## src/rtl/mole_pkg.sv

```systemverilog
// Shared types and helpers for the multi-channel mole dwell timer.
// The adaptive difficulty level is enabled by defining MOLE_DWELL_ADAPT_EN.
package mole_pkg;

    typedef enum logic {
        IDLE   = 1'b0,
        ACTIVE = 1'b1
    } chan_state_t;

    localparam int unsigned MOLE_DWELL_MIN = 1;

    // max(x - y, 1) without underflow
    function automatic logic [31:0] dwell_floor(
        input logic [31:0] x,
        input logic [31:0] y
    );
        return (x > y) ? (x - y) : 32'(MOLE_DWELL_MIN);
    endfunction

endpackage

```

## src/rtl/mole_dwell_chan.sv

```systemverilog
// One dwell-timer channel: IDLE/ACTIVE FSM, counter, latched threshold,
// registered one-tick expired/hit_ok pulses.
module mole_dwell_chan
    import mole_pkg::*;
#(
    parameter int WAIT_W = 3
) (
    input  logic              CLOCK_WAIT,
    input  logic              Mreset_wait,
    input  logic              i_clr,
    input  logic              i_pause,
    input  logic [WAIT_W-1:0] i_dwell_lat,
    input  logic              i_start,
    input  logic              i_hit,
    output logic [WAIT_W-1:0] o_cnt,
    output logic              o_active,
    output logic              o_expired,
    output logic              o_hit_ok,
    output logic              o_hit_ev,
    output logic              o_exp_ev
);

    chan_state_t       r_state;
    chan_state_t       w_state_n;
    logic [WAIT_W-1:0] r_cnt;
    logic [WAIT_W-1:0] w_cnt_n;
    logic [WAIT_W-1:0] r_dwell;
    logic [WAIT_W-1:0] w_dwell_n;
    logic              r_expired;
    logic              r_hit_ok;
    logic              w_hit_ev;
    logic              w_exp_ev;
    logic [WAIT_W:0]   w_cnt_inc;

    assign w_cnt_inc = {1'b0, r_cnt} + (WAIT_W+1)'(1);

    always_comb begin
        w_state_n = r_state;
        w_cnt_n   = r_cnt;
        w_dwell_n = r_dwell;
        w_hit_ev  = 1'b0;
        w_exp_ev  = 1'b0;
        if (i_clr) begin
            w_state_n = IDLE;
            w_cnt_n   = '0;
            w_dwell_n = WAIT_W'(MOLE_DWELL_MIN);
        end else if (!i_pause) begin
            unique case (r_state)
                IDLE: begin
                    if (i_start) begin
                        w_state_n = ACTIVE;
                        w_cnt_n   = '0;
                        w_dwell_n = i_dwell_lat;
                    end
                end
                ACTIVE: begin
                    // a hit on the expiry edge wins over the timeout
                    if (i_hit) begin
                        w_state_n = IDLE;
                        w_hit_ev  = 1'b1;
                    end else if (w_cnt_inc == {1'b0, r_dwell}) begin
                        w_state_n = IDLE;
                        w_exp_ev  = 1'b1;
                        w_cnt_n   = r_dwell;
                    end else begin
                        w_cnt_n = w_cnt_inc[WAIT_W-1:0];
                    end
                end
                default: begin
                    w_state_n = IDLE;
                end
            endcase
        end
    end

    always_ff @(posedge CLOCK_WAIT or posedge Mreset_wait) begin
        if (Mreset_wait) begin
            r_state   <= IDLE;
            r_cnt     <= '0;
            r_dwell   <= WAIT_W'(MOLE_DWELL_MIN);
            r_expired <= 1'b0;
            r_hit_ok  <= 1'b0;
        end else begin
            r_state   <= w_state_n;
            r_cnt     <= w_cnt_n;
            r_dwell   <= w_dwell_n;
            r_expired <= w_exp_ev;
            r_hit_ok  <= w_hit_ev;
        end
    end

    assign o_cnt     = r_cnt;
    assign o_active  = (r_state == ACTIVE);
    assign o_expired = r_expired;
    assign o_hit_ok  = r_hit_ok;
    assign o_hit_ev  = w_hit_ev;
    assign o_exp_ev  = w_exp_ev;

endmodule

```

## src/rtl/mole_dwell_timer.sv

```systemverilog
// NUM_MOLES independent dwell timers; optional shared difficulty level
// register and level port when MOLE_DWELL_ADAPT_EN is defined.
module mole_dwell_timer
    import mole_pkg::*;
#(
    parameter int NUM_MOLES = 4,
    parameter int WAIT_W    = 3
) (
    input  logic                        CLOCK_WAIT,
    input  logic                        Mreset_wait,
    input  logic                        clr,
    input  logic                        pause,
    input  logic [WAIT_W-1:0]           dwell,
    input  logic [NUM_MOLES-1:0]        start,
    input  logic [NUM_MOLES-1:0]        hit,
    output logic [NUM_MOLES*WAIT_W-1:0] wait_cnt,
    output logic [NUM_MOLES-1:0]        active,
    output logic [NUM_MOLES-1:0]        expired,
    output logic [NUM_MOLES-1:0]        hit_ok
`ifdef MOLE_DWELL_ADAPT_EN
    ,
    output logic [WAIT_W-1:0]           level
`endif
);

    logic [NUM_MOLES-1:0] w_hit_ev;
    logic [NUM_MOLES-1:0] w_exp_ev;
    logic [WAIT_W-1:0]    w_dwell_lat;

`ifdef MOLE_DWELL_ADAPT_EN
    logic [WAIT_W-1:0] r_level;

    // any expiry resets difficulty, even alongside a hit elsewhere
    always_ff @(posedge CLOCK_WAIT or posedge Mreset_wait) begin
        if (Mreset_wait) begin
            r_level <= '0;
        end else if (clr) begin
            r_level <= '0;
        end else if (|w_exp_ev) begin
            r_level <= '0;
        end else if ((|w_hit_ev) && (r_level != '1)) begin
            r_level <= r_level + WAIT_W'(1);
        end
    end

    assign level       = r_level;
    assign w_dwell_lat = WAIT_W'(dwell_floor(32'(dwell), 32'(r_level)));
`else
    logic w_unused_ev;

    assign w_unused_ev = ^{w_hit_ev, w_exp_ev};
    assign w_dwell_lat = WAIT_W'(dwell_floor(32'(dwell), 32'd0));
`endif

    for (genvar g = 0; g < NUM_MOLES; g++) begin : g_chan
        mole_dwell_chan #(
            .WAIT_W(WAIT_W)
        ) u_chan (
            .CLOCK_WAIT (CLOCK_WAIT),
            .Mreset_wait(Mreset_wait),
            .i_clr      (clr),
            .i_pause    (pause),
            .i_dwell_lat(w_dwell_lat),
            .i_start    (start[g]),
            .i_hit      (hit[g]),
            .o_cnt      (wait_cnt[g*WAIT_W +: WAIT_W]),
            .o_active   (active[g]),
            .o_expired  (expired[g]),
            .o_hit_ok   (hit_ok[g]),
            .o_hit_ev   (w_hit_ev[g]),
            .o_exp_ev   (w_exp_ev[g])
        );
    end

endmodule

```

## config.mk

```make
export PLATFORM = ihp-sg13g2
export DESIGN_NAME = mole_dwell_timer
export DESIGN_NICKNAME = d
export VERILOG_FILES = /design/src/rtl/mole_pkg.sv /design/src/rtl/mole_dwell_chan.sv /design/src/rtl/mole_dwell_timer.sv
export SDC_FILE = /design/constraint.sdc
export NUM_CORES = 1
export LEC_CHECK = 0
export ABC_AREA = 1
export BUFFER_PORTS_ARGS = -buffer_cell sg13g2_buf_2
export CAP_MARGIN = 10
export CORE_MARGIN = 30
export CORE_UTILIZATION = 45
export CTS_CLUSTER_SIZE = 5
export DETAILED_ROUTE_END_ITERATION = 8
export GPL_ROUTABILITY_DRIVEN = 0
export PLACE_DENSITY = 0.72
export SYNTH_ARGS = -nofsm -noshare
export SYNTH_HDL_FRONTEND = slang
export SYNTH_SLANG_ARGS = --single-unit
```

## constraint.sdc

```tcl
create_clock -name CLOCK_WAIT -period 2.02 [get_ports CLOCK_WAIT]
set_input_delay 0.404 -clock CLOCK_WAIT [delete_from_list [all_inputs] [get_ports CLOCK_WAIT]]
set_output_delay 0.404 -clock CLOCK_WAIT [all_outputs]
set_load 0.01 [all_outputs]
```

==> results by group, run 1 <==
Setup path
  – Critical path fanouts, max: 8
  – Cell Chain, Critical Path: buf_2 -> buf_1 -> nor2_2 -> inv_1 -> and3_1 -> nand2_1 -> o21ai_1
  – Worst path arrival time: 1.20 ns
  – Critical Path RT: 2.11 ns
  – CP Launch Type: primary input
  – Reg2reg start: g_chan[1].u_chan.o_cnt[0]$_DFFE_PP0P_
  – Slowest CP cell: buf_1
  – CP Capture Type: register
  – CP Class: primary input to register
  – Flop-to-flop setup slack: 1.04 ns
  – Worst R2R Path Depth: 9
  – RR Endpoint: g_chan[1].u_chan.o_active$_DFFE_PP0P_
  – Slowest stage delay, CP: 0.16 ns

Outcome
  – Outcome: finished clean

STA
  – Final worst slack: 0.906 ns
  – Max-fanout violation count: 0
  – Worst hold slack: 0.313 ns
  – Post-Route Setup TNS: 0 ns
  – Rel. slew slack: 91.3%
  – Worst-margin pin slew: 0.219 ns
  – Final worst clock skew: 0.00333 ns
  – Endpoints failing setup: 0
  – Pins over their slew limit: 0
  – Endpoints failing hold: 0
  – Fmax achieved: between 800 and 900 MHz
  – Tcrit/Tclk final: 55.2%
  – Min Tclk post-route: approximately 1.1 ns
  – RSZ-0062 raised after global routing: no

Die
  – Ports: 39
  – Die X-Extent: about 150 um
  – Core Region: 7190 um2
  – # rows: 22
  – Die height: 147 um
  – Starting Density: 47.2%
  – Die area: 21500 um2
  – N_taps: 0

Routing
  – Metal2 WL: 3.28 mm
  – Pre-Repair DR Iteration Count: 4
  – Metal4 wire length: approximately 40 um
  – Vias: 1438
  – Routed WL: about 6.0 mm
  – Via density per instance: 5.33
  – ANT nets after route: 0
  – Detailed-route wire length per cell: 22.4 um
  – Iter 0 DRT Violations: 65
  – Wire length on Metal3: 2.72 mm
  – DR DRC count: 0

Power
  – Cell Pwr Density: 406 nW/um2
  – Leakage Power: 227 nW
  – Design Power: around 1.5 mW
  – Max IR drop VDD: around 2700 uV

Clock network
  – Setup repair bufs after CTS: 0
  – Worst-skew pair later-pin latency: 0.22 ns
  – Clock Pin Slew Worst Setup and Hold Paths: 0.04 ns
  – CTS Buf Count: 9
  – Clock Path Buffers: 2
  – Root buffer selected by CTS: buf_4
  – H-tree Lvls: 3
  – CTS tree: done
  – Post-cts sizing count: 0
  – Clk sinks: 36
  – Hold_buf cts: 0

Yosys
  – Synth top area share: 52.0%
  – Avg Inst Size Synth: 15.0 um2
  – Synth unique cells: 21
  – Mapped Nets: ~240
  – Register area share after synthesis: between 50% and 60%
  – Synthesized instance count: 226
  – Yosys reg bits: 36
  – Cell taking the most area after synthesis: dfrbpq_1
  – Synthesized area: 3390 um2
  – Synthesis Warnings: 1
  – Area contributors post-synth: dfrbpq_1 52%, nand2_1 11%, o21ai_1 6.4%

Global route
  – GRT Overall Usage: 4.08%
  – Gr ovfl total: 0
  – Number of global-route vias before repair: 1532
  – Largest net degree at the start of global routing: 9
  – Initial antenna violation count: 0
  – Global-route wire length before repair: 9.71 mm

Finish
  – Final net count: 283
  – ANT cells: 0
  – Syn-to-layout area delta: 12.0%
  – Most frequent cells in the layout: 52 x nand2_1, 38 x buf_2, 37 x inv_1
  – Final core utilization: 52.9%
  – Commonest non-fill, non-tap cell in the layout: nand2_1
  – Share of cells above drive strength 1: 20.0%

Hold path
  – Hold Crit Endpoint: g_chan[2].u_chan.o_cnt[2]$_DFFE_PP0P_
  – Hold Crit Class: register to register
  – Hold Crit Depth: 2
  – Hold path start: g_chan[2].u_chan.o_cnt[2]$_DFFE_PP0P_

Flow run
  – Total of max-cap violations: 0

Placement
  – DP HPWL: 4.93 mm
  – Place WS: 0.674 ns
  – Port bufs: 38
## flip-flops by register name, indices dropped and copies added, names as in the netlist
name,cells
g_chan.u_chan.o_active,4
g_chan.u_chan.o_expired,4
g_chan.u_chan.o_cnt,12
g_chan.u_chan.r_dwell,12
g_chan.u_chan.o_hit_ok,4
## Yosys cell counts
library cell	count
xnor2_1	8
nor2b_1	1
dfrbpq_1	36
a21oi_1	10
inv_2	3
buf_1	12
a22oi_1	1
xor2_1	5
nor2_2	2
o21ai_1	24
nor3_2	1
buf_16	1
a21o_1	1
mux2_1	4
nand3_1	10
and3_1	1
nor2_1	16
nor3_1	4
inv_1	33
inv_8	1
nand2_1	52
## metrics by stage
step	std cells	area (um2)
2_1_floorplan	226	3390
3_3_place_gp	257	3650
3_5_place_dp	257	3650
4_1_cts	270	3800
5_1_grt	270	3800
6_report	270	3800
## power by group
group,internal (mW),switching [mW]
sequential,1.02,0.0262
clock,0.169,0.158
combinational,0.0707,0.0956
## worst max-delay path by stage
| stage | end | slack, ns | start | cells past startpoint |
|---|---|---|---|---|
| 2_1_floorplan | g_chan[0].u_chan.o_active$_DFFE_PP0P_ | 0.78 | Mreset_wait | 1 |
| 3_3_place_gp | g_chan[2].u_chan.o_cnt[1]$_DFFE_PP0P_ | 0.70 | clr | 7 |
| 3_5_place_dp | g_chan[2].u_chan.o_cnt[0]$_DFFE_PP0P_ | 0.67 | clr | 7 |
| 4_1_cts | g_chan[2].u_chan.o_cnt[0]$_DFFE_PP0P_ | 0.90 | clr | 7 |
| 5_1_grt | g_chan[2].u_chan.o_cnt[1]$_DFFE_PP0P_ | 0.84 | clr | 7 |
| 6_report | g_chan[2].u_chan.o_cnt[0]$_DFFE_PP0P_ | 0.91 | clr | 7 |
## logic make-up after synthesis
logic type,after synthesis,synth area share (%)
compound gates,36,9.80
xor+xnor,13,5.57
buf+inv,50,10.4
flops,36,52.0
mux,4,2.14
simple gates,87,20.1
## cell type report
| type | instances | area [um2] |
|---|---|---|
| Clock buffer | 9 | 131 |
| Inverter | 37 | 220 |
| Timing Repair Buffer | 44 | 388 |
| Fill cell | 431 | 3390 |
| Clock inverter | 4 | 21.8 |
| Sequential cell | 36 | 1760 |
| Multi-Input combinational cell | 140 | 1270 |
## metal layers
metal   share of wire (%)  global-route usage [%]  vias to the layer above
Metal3                 45                    6.56                       13
Metal5                  0                       0                        -
Metal2                 54                    10.2                      610
Metal4               0.66                       0                        0
Metal1                  -                       -                      815
## worst max-delay path: cells and delay by family
kind                   cells  cell delay, ns
AOI/OAI and AO/OA          1            0.12
buffers and inverters      3            0.28
and+or+nand+nor            3            0.40
Note: power is estimated with default switching activity, not from simulation.
==> run 2, diff against run 1 <==
Clock period 2.02 ns to 1.12 ns, I/O delays scaled along.
==> results by group, run 2 (synthesized netlist as in run 1, its figures left out) <==
Power
  – Gate power share: 10.9% (about the same)
  – Int Pwr: 2.28 mW (+81%)
  – Switch share: 18.6% (+0.45 points)
  – Leakage Power: 221 nW (-2.6%)
  – Clock power share: 21.6% (+0.4 points)
  – Max IR drop VDD: 4770 uV (+75%)
  – Cell Pwr Density: 731 nW/um2 (+80%)
  – Switching power: 0.520 mW (+86%)
  – Share of power burned in registers: 67.5% (-0.5 points)
  – Design Power: 2.80 mW (+81%)

Global route
  – Gr ovfl total: 0 (unchanged)
  – Number of global-route vias before repair: 1561 (+1.9%)
  – Initial antenna violation count: 0 (unchanged)
  – GRT Overall Usage: 4.15% (+0.069 points)
  – Largest net degree at the start of global routing: 9 (unchanged)
  – Global-route wire length before repair: 9.75 mm (+0.37%)

Setup path
  – Reg2reg start: g_chan[1].u_chan.o_cnt[0]$_DFFE_PP0P_
  – Slowest CP cell: dfrbpq_1
  – CP Launch Type: register
  – Slowest stage delay, CP: 0.26 ns (+0.10 ns)
  – Most common cell on crit path: nand2_1
  – RR Endpoint: g_chan[1].u_chan.o_active$_DFFE_PP0P_
  – Critical Path RT: 1.23 ns (-0.88 ns)
  – Worst path arrival time: 1.10 ns (-0.10 ns)
  – CP top delay family: simple AND/OR/NAND/NOR gates
  – Worst R2R Path Depth: 9 (unchanged)
  – Worst path bufs/invs: 0 (-3)
  – CP Capture Type: register
  – Stages on worst setup path: 9 (+2)
  – CP Class: register to register
  – Flop-to-flop setup slack: 0.14 ns (-0.90 ns)
  – Cell Chain, Critical Path: nand2_1 -> nand2_1 -> nand2_1 -> nand2_1 -> nand3_1 -> nand2_1 -> nand2_1 -> nand2_1 -> nand2_1
  – Critical path fanouts, max: 7 (-1)

Clock network
  – Post-cts sizing count: 0 (unchanged)
  – Clock Pin Slew Worst Setup and Hold Paths: 0.04 ns (about the same)
  – Setup repair bufs after CTS: 0 (unchanged)
  – Root buffer selected by CTS: buf_4
  – Hold_buf cts: 0 (unchanged)
  – Worst-skew pair later-pin latency: 0.23 ns (about the same)
  – H-tree Lvls: 3 (unchanged)
  – Clock Path Buffers: 2 (unchanged)
  – CTS tree: done
  – CTS Buf Count: 9 (unchanged)
  – Clk sinks: 36 (unchanged)

Routing
  – Iter 0 DRT Violations: 76 (+17%)
  – Pre-Repair DR Iteration Count: 4 (unchanged)
  – ANT nets after route: 0 (unchanged)
  – Routed WL: 6.30 mm (+4.3%)
  – Via density per instance: 5.54 (+4.1%)
  – DR DRC count: 0 (unchanged)
  – Vias: 1519 (+5.6%)
  – Detailed-route wire length per cell: 23.0 um (+2.8%)

STA
  – Endpoints failing hold: 0 (unchanged)
  – Final worst slack: 0.138 ns (-0.768 ns)
  – Max-fanout violation count: 0 (unchanged)
  – Rel. slew slack: 91.3% (about the same)
  – Pins over their slew limit: 0 (unchanged)
  – Post-Route Setup TNS: 0 ns (unchanged)
  – Fmax achieved: 1020 MHz
  – Final worst clock skew: 0.00289 ns (-0.000440 ns)
  – Worst-margin pin slew: 0.219 ns (+0.0000153 ns)
  – RSZ-0062 raised after global routing: no
  – Tcrit/Tclk final: 87.7%
  – Endpoints failing setup: 0 (unchanged)
  – Min Tclk post-route: 0.982 ns

Hold path
  – Hold Crit Endpoint: g_chan[3].u_chan.o_hit_ok$_DFF_PP0_
  – Hold Crit Class: primary input to register
  – Hold Crit Depth: 3 (+1)
  – Hold path start: hit[3]

Placement
  – DP HPWL: 5.03 mm (+2.0%)
  – Post-Place Cell Area: 3670 um2 (+0.80%)
  – Place WS: 0.00575 ns (-0.668 ns)
  – Port bufs: 38 (unchanged)
  – Cell count after placement: 261 (+1.6%)

Outcome
  – Outcome: finished clean

Finish
  – Commonest non-fill, non-tap cell in the layout: nand2_1
  – Non-filler instance count after layout: 274 (+1.5%)
  – Most frequent cells in the layout: 52 x nand2_1, 38 x buf_2, 37 x inv_1
  – Design Area, Final: 3830 um2 (+0.76%)
  – Share of cells above drive strength 1: 19.7% (-0.29 points)
  – Syn-to-layout area delta: 12.9%
  – Fillers: 450 (+4.4%)
  – Final net count: 287 (+1.4%)
  – ANT cells: 0 (unchanged)

Die
  – Core Region: 7190 um2 (unchanged)
  – N_taps: 0 (unchanged)
  – Starting Density: 47.2% (unchanged)
  – Ports: 39 (unchanged)
  – Die X-Extent: 147 um (unchanged)
  – # rows: 22 (unchanged)
  – Die area: 21500 um2 (unchanged)
  – Die height: 147 um (unchanged)

Flow run
  – Total of max-cap violations: 0 (unchanged)
run 2: layout make-up:
cell class,count,area [um2],share of cell area (%)
timing repair buffer,48,417,10.9
clock buffer,9,131,3.41
clock inverter,4,21.8,0.569
multi-input combinational,140,1270,33.3
inverter,37,220,5.74
sequential,36,1760,46.1
run 2: power groups by stage:
stage	Combinational (mW)	Clock, mW	Sequential, mW
floorplan	0.213	0	1.90
global placement	0.303	0	1.91
detailed placement	0.307	0	1.91
CTS	0.309	0.623	1.89
global route	0.344	0.671	1.89
finish	0.304	0.604	1.89
run 2: worst reg2reg max path: stages, from the launching register on:
cell	delay [ns]
dfrbpq_1	0.26
nand2_1	0.12
nand2_1	0.07
nand2_1	0.08
nand2_1	0.05
nand3_1	0.11
nand2_1	0.06
nand2_1	0.05
nand2_1	0.04
nand2_1	0.04
run 2: per-layer routing:
layer	global-route usage [%]	wire, um
Metal2	10.4	3380
Metal3	6.62	2820
Metal4	0	97
Metal5	0	0
run 2: worst max path at each step:
stage                                           from                                 endpoint  slack, ns
2_1_floorplan                            Mreset_wait    g_chan[0].u_chan.o_active$_DFFE_PP0P_       0.06
3_3_place_gp                                     clr  g_chan[0].u_chan.r_dwell[0]$_DFFE_PP1P_       0.05
3_5_place_dp                                     clr    g_chan[1].u_chan.o_cnt[0]$_DFFE_PP0P_      0.006
4_1_cts        g_chan[1].u_chan.o_cnt[0]$_DFFE_PP0P_    g_chan[1].u_chan.o_active$_DFFE_PP0P_       0.15
5_1_grt        g_chan[1].u_chan.o_cnt[0]$_DFFE_PP0P_    g_chan[1].u_chan.o_active$_DFFE_PP0P_     0.0007
6_report       g_chan[1].u_chan.o_cnt[0]$_DFFE_PP0P_    g_chan[1].u_chan.o_active$_DFFE_PP0P_       0.14
run 2: per-stage QoR:
stage                     hold WS, ns  util [%]
after global routing            0.162      53.3
after global placement          0.290      51.1
after detailed placement        0.305      51.1
after CTS                       0.160      53.3
after floorplan                 0.278         -
final                           0.171      53.3
